$ cat src/rtl/key_switch_conditioner.sv
// key_switch_conditioner
//   Conditions the raw board pushbuttons and slide switches before they reach
//   the key/switch PIOs.
//   - Every input passes through a 2-FF synchroniser and then a debounce
//     counter. A change is accepted only after DEBOUNCE_CYCLES stable samples.
//   - Every key also has a small FSM. It emits a one-cycle press pulse and,
//     where REPEAT_MASK enables it, auto-repeat pulses for set/adjust logic.
// Ports
//   clk_clk        system clock, rising edge
//   reset_reset_n  synchronous active-low reset
//   key_raw        raw pushbuttons (asynchronous)
//   sw_raw         raw slide switches (asynchronous)
//   key_level      debounced key state, 1 = pressed
//   key_pulse      one-cycle strobe on accepted press and on each repeat
//   sw_level       debounced switch state, same polarity as sw_raw
module key_switch_conditioner #(
   parameter int                  NUM_KEYS        = 4,
   parameter int                  NUM_SW          = 2,
   parameter int                  KEY_ACTIVE_LOW  = 1,
   parameter int                  DEBOUNCE_CYCLES = 50000,
   parameter int                  REPEAT_DELAY    = 25000000,
   parameter int                  REPEAT_RATE     = 5000000,
   parameter logic [NUM_KEYS-1:0] REPEAT_MASK     = '0
) (
   input  logic                clk_clk,
   input  logic                reset_reset_n,
   input  logic [NUM_KEYS-1:0] key_raw,
   input  logic [NUM_SW-1:0]   sw_raw,
   output logic [NUM_KEYS-1:0] key_level,
   output logic [NUM_KEYS-1:0] key_pulse,
   output logic [NUM_SW-1:0]   sw_level
);

   localparam int NUM_IN  = NUM_KEYS + NUM_SW;
   localparam int DB_W    = $clog2(DEBOUNCE_CYCLES);
   localparam int RPT_MAX = (REPEAT_DELAY > REPEAT_RATE) ? REPEAT_DELAY : REPEAT_RATE;
   localparam int RPT_W   = $clog2(RPT_MAX);

   localparam logic              KAL        = (KEY_ACTIVE_LOW != 0);
   // Raw level of an idle input. The synchroniser is reset to this value so
   // that releasing reset never looks like a press.
   localparam logic [NUM_IN-1:0] SYNC_RST   = {{NUM_SW{1'b0}}, {NUM_KEYS{KAL}}};
   // XOR mask that turns every key into "1 = pressed". Switches pass through.
   localparam logic [NUM_IN-1:0] POL_MASK   = {{NUM_SW{1'b0}}, {NUM_KEYS{KAL}}};
   localparam logic [DB_W-1:0]   DB_TERM    = DB_W'(DEBOUNCE_CYCLES - 1);
   localparam logic [RPT_W-1:0]  DELAY_TERM = RPT_W'(REPEAT_DELAY - 1);
   localparam logic [RPT_W-1:0]  RATE_TERM  = RPT_W'(REPEAT_RATE - 1);

   typedef enum logic [1:0] {
      IDLE  = 2'd0,
      HELD  = 2'd1,
      DELAY = 2'd2,
      RPT   = 2'd3
   } key_state_e;

   logic [NUM_IN-1:0]   s1_q;
   logic [NUM_IN-1:0]   s2_q;
   logic [NUM_IN-1:0]   sample;
   logic [NUM_IN-1:0]   lvl_cur;    // accepted (stable) level of each input
   logic [NUM_KEYS-1:0] key_next;   // accepted level a key takes at the next edge

   // Two-flop synchroniser, shared by keys and switches.
   always_ff @(posedge clk_clk) begin
      if (!reset_reset_n) begin
         s1_q <= SYNC_RST;
         s2_q <= SYNC_RST;
      end else begin
         s1_q <= {sw_raw, key_raw};
         s2_q <= s1_q;
      end
   end

   assign sample = s2_q ^ POL_MASK;

   // Debounce. The counter only runs while the sample differs from the
   // accepted level. Any return to that level clears the count.
   for (genvar gi = 0; gi < NUM_IN; gi++) begin : g_db
      logic            st_q;
      logic            st_d;
      logic [DB_W-1:0] cnt_q;
      logic [DB_W-1:0] cnt_d;

      always_comb begin
         st_d  = st_q;
         cnt_d = '0;
         if (sample[gi] != st_q) begin
            if (cnt_q == DB_TERM) begin
               st_d = sample[gi];
            end else begin
               cnt_d = cnt_q + 1'b1;
            end
         end
      end

      always_ff @(posedge clk_clk) begin
         if (!reset_reset_n) begin
            st_q  <= 1'b0;
            cnt_q <= '0;
         end else begin
            st_q  <= st_d;
            cnt_q <= cnt_d;
         end
      end

      assign lvl_cur[gi] = st_q;

      if (gi < NUM_KEYS) begin : g_key_next
         assign key_next[gi] = st_d;
      end
   end

   // Per-key press / auto-repeat FSM. The FSM watches the debounce next-state,
   // so the press pulse is registered on the same edge as key_level rises.
   for (genvar gi = 0; gi < NUM_KEYS; gi++) begin : g_key
      key_state_e       state_q;
      key_state_e       state_d;
      logic [RPT_W-1:0] rcnt_q;
      logic [RPT_W-1:0] rcnt_d;
      logic             pulse_q;
      logic             pulse_d;
      logic             rise;
      logic             fall;

      assign rise = key_next[gi] & ~lvl_cur[gi];
      assign fall = ~key_next[gi] & lvl_cur[gi];

      always_comb begin
         state_d = state_q;
         rcnt_d  = rcnt_q;
         pulse_d = 1'b0;
         case (state_q)
            IDLE: begin
               if (rise) begin
                  pulse_d = 1'b1;
                  rcnt_d  = '0;
                  state_d = REPEAT_MASK[gi] ? DELAY : HELD;
               end
            end
            HELD: begin
               if (fall) begin
                  state_d = IDLE;
               end
            end
            DELAY, RPT: begin
               // Release wins over a repeat that falls due on the same edge.
               if (fall) begin
                  state_d = IDLE;
                  rcnt_d  = '0;
               end else if (rcnt_q == ((state_q == DELAY) ? DELAY_TERM : RATE_TERM)) begin
                  pulse_d = 1'b1;
                  rcnt_d  = '0;
                  state_d = RPT;
               end else begin
                  rcnt_d = rcnt_q + 1'b1;
               end
            end
            default: begin
               state_d = IDLE;
               rcnt_d  = '0;
            end
         endcase
      end

      always_ff @(posedge clk_clk) begin
         if (!reset_reset_n) begin
            state_q <= IDLE;
            rcnt_q  <= '0;
            pulse_q <= 1'b0;
         end else begin
            state_q <= state_d;
            rcnt_q  <= rcnt_d;
            pulse_q <= pulse_d;
         end
      end

      assign key_pulse[gi] = pulse_q;
   end

   assign key_level = lvl_cur[NUM_KEYS-1:0];
   assign sw_level  = lvl_cur[NUM_IN-1:NUM_KEYS];

endmodule
$ cat config.mk
export PLATFORM = asap7
export DESIGN_NAME = key_switch_conditioner
export DESIGN_NICKNAME = d
export VERILOG_FILES = /design/src/rtl/key_switch_conditioner.sv
export SDC_FILE = /design/constraint.sdc
export NUM_CORES = 1
export LEC_CHECK = 0
export BUFFER_PORTS_ARGS = -buffer_cell BUFx2_ASAP7_75t_R
export CAP_MARGIN = 20
export CELL_PAD_IN_SITES_DETAIL_PLACEMENT = 1
export CELL_PAD_IN_SITES_GLOBAL_PLACEMENT = 2
export CORE_MARGIN = 1
export CORE_UTILIZATION = 39
export CORNER = BC
export CTS_CLUSTER_SIZE = 30
export DETAILED_ROUTE_END_ITERATION = 16
export PLACE_DENSITY_LB_ADDON = 0.1
export SETUP_SLACK_MARGIN = 50.0
export SLEW_MARGIN = 20
export SYNTH_ARGS = -nofsm -noshare
export SYNTH_HDL_FRONTEND = slang
export SYNTH_SLANG_ARGS = --single-unit
$ cat constraint.sdc
# times in ps, capacitances in fF
create_clock -name clk_clk -period 260 [get_ports clk_clk]
set_input_delay 26 -clock clk_clk [delete_from_list [all_inputs] [get_ports clk_clk]]
set_output_delay 26 -clock clk_clk [all_outputs]
set_load 10 [all_outputs]
==> Word-level counts from Yosys, hierarchy flattened <==
Index checks and enable logic that the tools add are counted.
{ "word_totals": {"regBits": 226, "input_bits": 8, "out_inout_bits": 10} }
{ "op_classes": {"n_addsub": 10, "eq_ne": 40, "mux": 64, "n_bitwise": 24, "n_reduce_logical": 28} }
{ "op_table": {"columns": ["operator", "count"], "rows": [
  ["$mux 25", 16],
  ["$pmux 25 s2", 4],
  ["$add 25x1->25 const B", 4],
  ["$eq 25x25->1", 4],
  ["$add 16x1->16 const B", 6],
  ["$eq 16x16->1 const B", 6],
  ["$mux 2", 16],
  ["$pmux 2 s3", 4],
  ["$mux 1", 20],
  ["$reduce_or 3->1", 6],
  ["$eq 2x2->1 const B", 8],
  ["$ne 2x2->1 const B", 8],
  ["$not 1->1", 15],
  ["$ne 3x3->1 const B", 4],
  ["$reduce_and 2->1", 6],
  ["$reduce_and 3->1", 4],
  ["$and 1x1->1", 8],
  ["$eq 2x1->1 const B", 4],
  ["$logic_not 2->1", 4],
  ["$pmux 1 s2", 4],
  ["$reduce_bool 2->1", 4],
  ["$reduce_or 2->1", 4],
  ["$ne 1x1->1", 6],
  ["$not 4->4", 1]
]} }

==> Logic depth before layout (Yosys ltp) <==
Gate-level depths: netlist of the first run.
{ "depth": {"word_depth": 7, "mapped_depth": 9} }

==> Worst setup path after synthesis of the first run <==
Ideal clock, no wire load.
{ "synth_path": {"kind": "register to register", "start": "reg g_db[2].cnt_q[0]", "end": "reg g_key[2].rcnt_q[10]", "setup_ps": 15.0, "arrival_time_ps": 246.3, "t_required_ps": 245.0, "setup_slack_ps": -1.3, "stages_incl_launch_ff": 8, "path_buffers": 1, "synth_period_minus_slack_ps": 261.3, "path_cell_list": "DFFHQNx1 -> OR4x1 -> OR5x1 -> OA31x2 -> OR4x1 -> BUFx3 -> XOR2x2 -> AND2x2"} }
{ "synth_between": {"elab_chain_len": 7} }
{ "synth_rtl": {"columns": ["item", "line", "rtl"], "rows": [
  ["start: declaration", "80", "logic [DB_W-1:0] cnt_q;"],
  ["start signal: assignment", "101", "cnt_q <= cnt_d;"],
  ["$eq 16x16->1 *", "87", "if (cnt_q == DB_TERM) begin"],
  ["$mux 1 *", "87", null],
  ["$mux 1 *", "86", "if (sample[gi] != st_q) begin"],
  ["$not 1->1", "125", "assign fall = ~key_next[gi] & lvl_cur[gi];"],
  ["$and 1x1->1", "125", null],
  ["$mux 25", "146", "if (fall) begin"],
  ["$pmux 25 s2", "131", "case (state_q)"],
  ["end signal: assignment", "171", "rcnt_q <= rcnt_d;"],
  ["end: declaration", "117", "logic [RPT_W-1:0] rcnt_q;"]
]} }
Mark *: on every way between the ends. The rest lies on a longest branch, timed or not.
A chain may end at the register's enable or synchronous reset.

==> Worst setup path after layout of the first run <==
{ "layout_path": {"start": "reg g_key[3].rcnt_q[2]", "end": "reg g_key[3].rcnt_q[21]"} }
{ "layout_between": {"elab_chain_len": 4} }
{ "layout_rtl": {"columns": ["item", "line", "rtl"], "rows": [
  ["start: declaration", "117", null],
  ["start signal: assignment", "171", null],
  ["$add 25x1->25 or $eq 25x25->1 (tied branches)", "154, 149", null],
  ["$mux 25 *", "149", "end else if (rcnt_q == ((state_q == DELAY) ? DELAY_TERM : RATE_TERM)) begin"],
  ["$mux 25 *", "146", null],
  ["$pmux 25 s2 *", "131", null]
]} }
Marks and branches as above.

==> results of run 1 <==
## layout by cell type, fill, tap and decap left out, types with 33 or more instances in the layout
| cell | count |
|---|---|
| OA211x2 | 36 |
| OR3x1 | 71 |
| XOR2x2 | 33 |
| DFFHQNx1 | 219 |
| OR4x1 | 51 |
| BUFx3 | 161 |
| BUFx2 | 63 |
| AND3x1 | 131 |
| NAND2x1 | 106 |
| INVx1 | 87 |
| AND2x2 | 46 |
| OR2x2 | 57 |
| OAI21x1 | 61 |
## layout make-up
class	count	area share (%)
sequential	226	35.9
inverter	88	2.10
clock buffer	51	3.58
tap	146	2.31
timing repair buffer	233	11.6
multi-input combinational	787	44.5
## path summary, 6_finish.rpt
kind,from,cells past startpoint,slack (ps),endpoint
setup reg to reg,g_key[3].rcnt_q[2],6,20,g_key[3].rcnt_q[21]
hold / removal,reset_reset_n,5,8,s2_q[2]
setup / recovery,g_key[3].rcnt_q[2],6,20,g_key[3].rcnt_q[21]
hold reg to reg,s1_q[0],1,30,s2_q[0]
## state kept, by name, indices dropped and copies added, names as in the netlist
register,count
g_key.state_q,8
g_key.pulse_q,4
s1_q,6
s2_q,6
g_db.st_q,6
g_key.rcnt_q,100
g_db.cnt_q,96
## metal layers
layer / vias to the layer above / routed length [um] / share of wire [%]
M6: 0 / 0 / 0
M1: 4462 / - / -
M5: 0 / 63 / 2.2
M7: - / 0 / 0
M4: 57 / 106 / 3.6
M2: 5825 / 1300 / 45
M3: 197 / 1440 / 49
## repair_timing
| item | in CTS | in global routing |
|---|---|---|
| hold buffers | 26 | 0 |
| gates cloned | 7 | 1 |
| resized for setup | 45 | 15 |
| setup buffers | 94 | 28 |
| setup endpoints to repair | 136 | 129 |
| hold endpoints to repair | 19 | 0 |
| pin swaps | 84 | 46 |
## cell families after synthesis
family / Yosys count
AND/OR/NAND/NOR: 573
AO/OA/AOI/OAI: 159
buffers and inverters: 132
XOR/XNOR: 48
flip-flops: 226
## metrics by stage
| step | util, % | hold slack (ps) |
|---|---|---|
| global route | 47.2 | 3.80 |
| finish | 47.2 | 8.04 |
| detailed placement | 41.5 | 30.8 |
| global placement | 41.5 | 30.6 |
| CTS | 46.4 | 5.83 |
| floorplan | - | 28.2 |
## worst min-delay path, delay by kind of cell
kind / cells / cell delay [ps]
AND/OR/NAND/NOR: 1 / 8
buffers and inverters: 4 / 58
## report_power, final
group,internal [mW],total [mW],switching (mW),leakage (nW)
combinational,0.0325,0.0640,0.0314,89.8
sequential,1.32,1.32,0.00322,37.4
clock,0.600,1.07,0.475,5.27
==> metrics.txt, run 1 <==
status completed; Period Utilization, post-route 92.2%; Clock Path Buffers 3; post-layout worst setup margin 20.2 ps; Cell Area, Placed 162 um2; Die ar. 476 um2; drt first pass iters 4; gr usage total 7.29%; Root Buffer BUFx4; largest family of logic cells by synthesized area simple AND/OR/NAND/NOR gates; Non-Filler Instances 1531; grt peak-use layer M2; fin crit period 240 ps; Iter 0 DRT Violations 197; port bufs 17; Netlist Area Pre-Place 153 um2; Setup crit end kind register; GPL Wtd Cong 0.536; synth cell count leaders 226 x DFFHQNx1, 131 x AND3x1, 107 x NAND2x1; total global routing overflow 0; Adder-Cell Fraction of Synth Area 0%; largest net degree at the start of global routing 19; number of placement rows 73; CP bufs+invs 0; ANT nets after route 0; Setup TNS 0 ps; IO Pins 18; Final Routed Wirelength 2910 um; starting density of the core 39.4%; RSZ-0062 raised after global routing yes; element type at the critical path start register; post-placement setup slack 5.81 ps; chip width 21.8 um; CP required 327 ps; top cell type's share of synthesized area 43.0%; n_diodes 0; layout cell share with drive strength beyond 1 39.6%; Cells after Synth 1138; Final Setup Violations 0; CTS clock-pin slew for the worst setup and hold paths 11 ps; Worst Path Arrival 307 ps; DP HPWL 1900 um; complex-gate fraction of the synthesized area 12.7%; Synth area leader DFFHQNx1; post-layout instance area 184 um2; Crit path max-delay family simple AND/OR/NAND/NOR gates; # DRC 0; simple-gate share of the synthesized area 34.5%; top_reg_cell synth DFFHQNx1; nets 1372; core area 390 um2; Max stage delay on crit path 46 ps; Design Power 2.46 mW; fillcell total 2504; Critical Path Fanout Max 4; M4 Track Usage GR 1.34%; Seq/Total Area, Yosys 43.0%; Pwr Density 13400 nW/um2; relative slew slack 82.6%; H-tree Lvls 1; crit path kind reg -> reg; first-pass GRT wire length 4810 um; Hold Vio Cnt, Final 0; top-count cell post-synth DFFHQNx1; Post-synth ARST share 0%; CP cell instances OR4x1 > OR5x1 > OR5x1 > OR4x1 > XOR2x2 > AND2x2; routed vias/inst 6.89; highest clock rate 4.17 GHz; Clock Sinks 226; multi-input logic area 81.9 um2; Die H 21.8 um; Yosys Warn Count 1; Final Slew Violations 0; TritonCTS buffer count 28; CTS tree done; Synth Register Bits 226; clock insertion delay at the later pin of the skew report 75 ps; dpl cells 1324; M3 Use GR 15.1%; vias in the first global route 10500; Synth cell types 37; register area 66.0 um2; number of max-cap violations 0; Static Leak 132 nW; routed len/inst 1.90 um; crit path max-delay cell type DFFHQNx1; Hold WC Path Type in -> reg; maximum VDD drop 0.00396 V; syn_nets 1146; Mapped Avg Cell Area 0.135 um2; Synth area leaders DFFHQNx1 43%, AND3x1 7.5%, NAND2x1 6.1%, OAI21x1 4.6%, OR3x1 4.2%; global routing usage on M2 17.3%; Clock Skew 5.17 ps; Area Growth Syn to Fin 20.0%; worst slew pin tran 55.7 ps; post-synthesis xor/xnor area fraction 5.03%; vias 10500
No activity file was read; power rests on OpenSTA's default activity.
==> run 2: changes to the inputs <==
--- a/config.mk
+++ b/config.mk
@@ -15,6 +15,7 @@
 export CTS_CLUSTER_SIZE = 30
 export DETAILED_ROUTE_END_ITERATION = 16
 export PLACE_DENSITY_LB_ADDON = 0.1
+export REMOVE_ABC_BUFFERS = 1
 export SETUP_SLACK_MARGIN = 50.0
 export SLEW_MARGIN = 20
 export SYNTH_ARGS = -nofsm -noshare
==> run 2 against run 1 <==
  * First-iteration DRC count up 2.0%
  * Hold slack worse by 0.77 ps
  * Worst setup slack better by 8.3 ps
  * Critical endpoint unchanged
  * Largest power group unchanged
  * Sequential power about the same
  * Critical path type unchanged
==> metrics.txt, run 2 (synthesis results as in run 1) <==
status completed; Final Routed Wirelength 2950 um (+1.6%); fin crit period 232 ps (-8.33 ps); H-tree Lvls 1 (unchanged); flop2flop setup slack 28 ps (+8 ps); post-layout worst setup margin 28.5 ps (+8.33 ps); GPL Wtd Cong 0.525 (-1.9%); number of max-cap violations 0 (unchanged); Clock Sinks 226 (unchanged); grt peak-use layer M2; nets 1387 (+1.1%); most common cell after layout, fill and taps aside DFFHQNx1; post-layout instance area 187 um2 (+1.4%); total global routing overflow 0 (unchanged); n_diodes 0 (unchanged); register with the most flip-flops g_key.rcnt_q; Design Power 2.55 mW (+3.8%); ANT nets after route 0 (unchanged); Final Setup Violations 0 (unchanged); Top Registers g_key.rcnt_q x100, g_db.cnt_q x96, g_key.state_q x8; Hold WC Path Type in -> reg; number of placement rows 73 (unchanged); Worst Path Arrival 298 ps (-9 ps); Clock Skew 5.28 ps (+0.112 ps); core area 390 um2 (unchanged); global routing usage on M2 18.2% (+0.92 points); Setup TNS 0 ps (unchanged); Root Buffer BUFx4; Area Growth Syn to Fin 21.7%; first-pass GRT wire length 4870 um (+1.3%); element type at the critical path start register; crit path kind reg -> reg; port bufs 17 (unchanged); Critical Path Fanout Max 3 (-1); CP required 326 ps (about the same); layout cell share with drive strength beyond 1 40.0% (+0.39 points); IO Pins 18 (unchanged); starting density of the core 39.4% (unchanged); Pwr Density 13700 nW/um2 (+2.3%); final hold slack 7.27 ps (-0.774 ps); CTS clock-pin slew for the worst setup and hold paths 12 ps (about the same); CTS tree done; commonest non-fill, non-tap cells in the layout 221 x DFFHQNx1, 175 x BUFx3, 131 x AND3x1; highest clock rate 4.32 GHz (+3.6%); Die H 21.8 um (unchanged); Period Utilization, post-route 89.0% (-3.2 points); M3 Use GR 15.0% (-0.14 points); Setup crit end kind register; Die ar. 476 um2 (unchanged); Hold Vio Cnt, Final 0 (unchanged); # DRC 0 (unchanged); Final Slew Violations 0 (unchanged); worst slew pin tran 49.8 ps (-5.96 ps); vias in the first global route 10400 (-0.87%); clock insertion delay at the later pin of the skew report 75 ps (about the same); gr usage total 7.41% (+0.12 points); routed vias/inst 6.92 (+0.54%); DP HPWL 1900 um (-0.16%); chip width 21.8 um (unchanged); post-placement setup slack 9.61 ps (+3.80 ps); Cell Area, Placed 163 um2 (+0.63%); TritonCTS buffer count 28 (unchanged); routed len/inst 1.91 um (+0.66%); relative slew slack 84.4% (+1.9 points); RSZ-0062 raised after global routing yes; Static Leak 136 nW (+2.5%); vias 10700 (+1.5%); max reg flops 100 (unchanged); drt first pass iters 4 (unchanged); Iter 0 DRT Violations 201 (+2.0%); Clock Path Buffers 3 (unchanged); largest net degree at the start of global routing 18 (-1); maximum VDD drop 0.00407 V (+2.8%); M4 Track Usage GR 1.34% (-0.0081 points)
==> run 2: changes by cell type in the layout (fill, tap and decap cells not counted), sizes merged <==
cell,before,now
AO21,16,15
AO32,3,4
BUF,284,297
OR3,76,77
==> run 2: repair_timing <==
| action | CTS | global route |
|---|---|---|
| gates resized for setup | 46 | 27 |
| pin swaps | 108 | 54 |
| setup buffers | 90 | 29 |
| hold buffers | 26 | 0 |
| endpoints found under the hold margin | 19 | 0 |
| endpoints found under the setup margin | 136 | 135 |
| cloned | 10 | 2 |
==> run 2: worst max-delay path, stage by stage, from the launching register on <==
cell	delay [ps]
DFFHQNx1	39
OR4x1	32
OR5x1	36
OR5x1	40
OR4x1	34
XOR2x2	28
AND2x2	14
==> run 2: cell type report <==
cell class	count	area, um2
Multi-Input combinational cell	788	82.6
Timing Repair Buffer	247	22.7
Fill cell	2520	203
Tap cell	146	4.26
Inverter	88	3.86
Sequential cell	226	66.0
Clock buffer	50	7.26
==> run 2: worst paths after layout <==
check / startpoint / end / cells after the start
setup / recovery: g_key[3].rcnt_q[4] / g_key[3].rcnt_q[21] / 6
hold / removal: reset_reset_n / g_key[3].state_q[0] / 3
setup reg to reg: g_key[3].rcnt_q[4] / g_key[3].rcnt_q[21] / 6
hold reg to reg: s1_q[2] / s2_q[2] / 1
==> run 2: power breakdown <==
group,switching (mW),leakage (nW),internal (mW)
Clock,0.483,6.04,0.683
Combinational,0.0325,92.5,0.0331
Sequential,0.00305,37.3,1.32
Total,0.519,136,2.03
==> run 2: stage by stage <==
step                      cells  util (%)
after floorplan            1094         -
after global placement     1338      41.7
after detailed placement   1338      41.7
after CTS                  1514      46.9
after global routing       1545      47.9
final                      1545      47.9
==> run 2: metal layers <==
metal	vias to the layer above	wire, um
M1	4494	-
M4	56	131
M6	0	0
M7	-	0
M2	5907	1340
M3	238	1420
M5	0	54
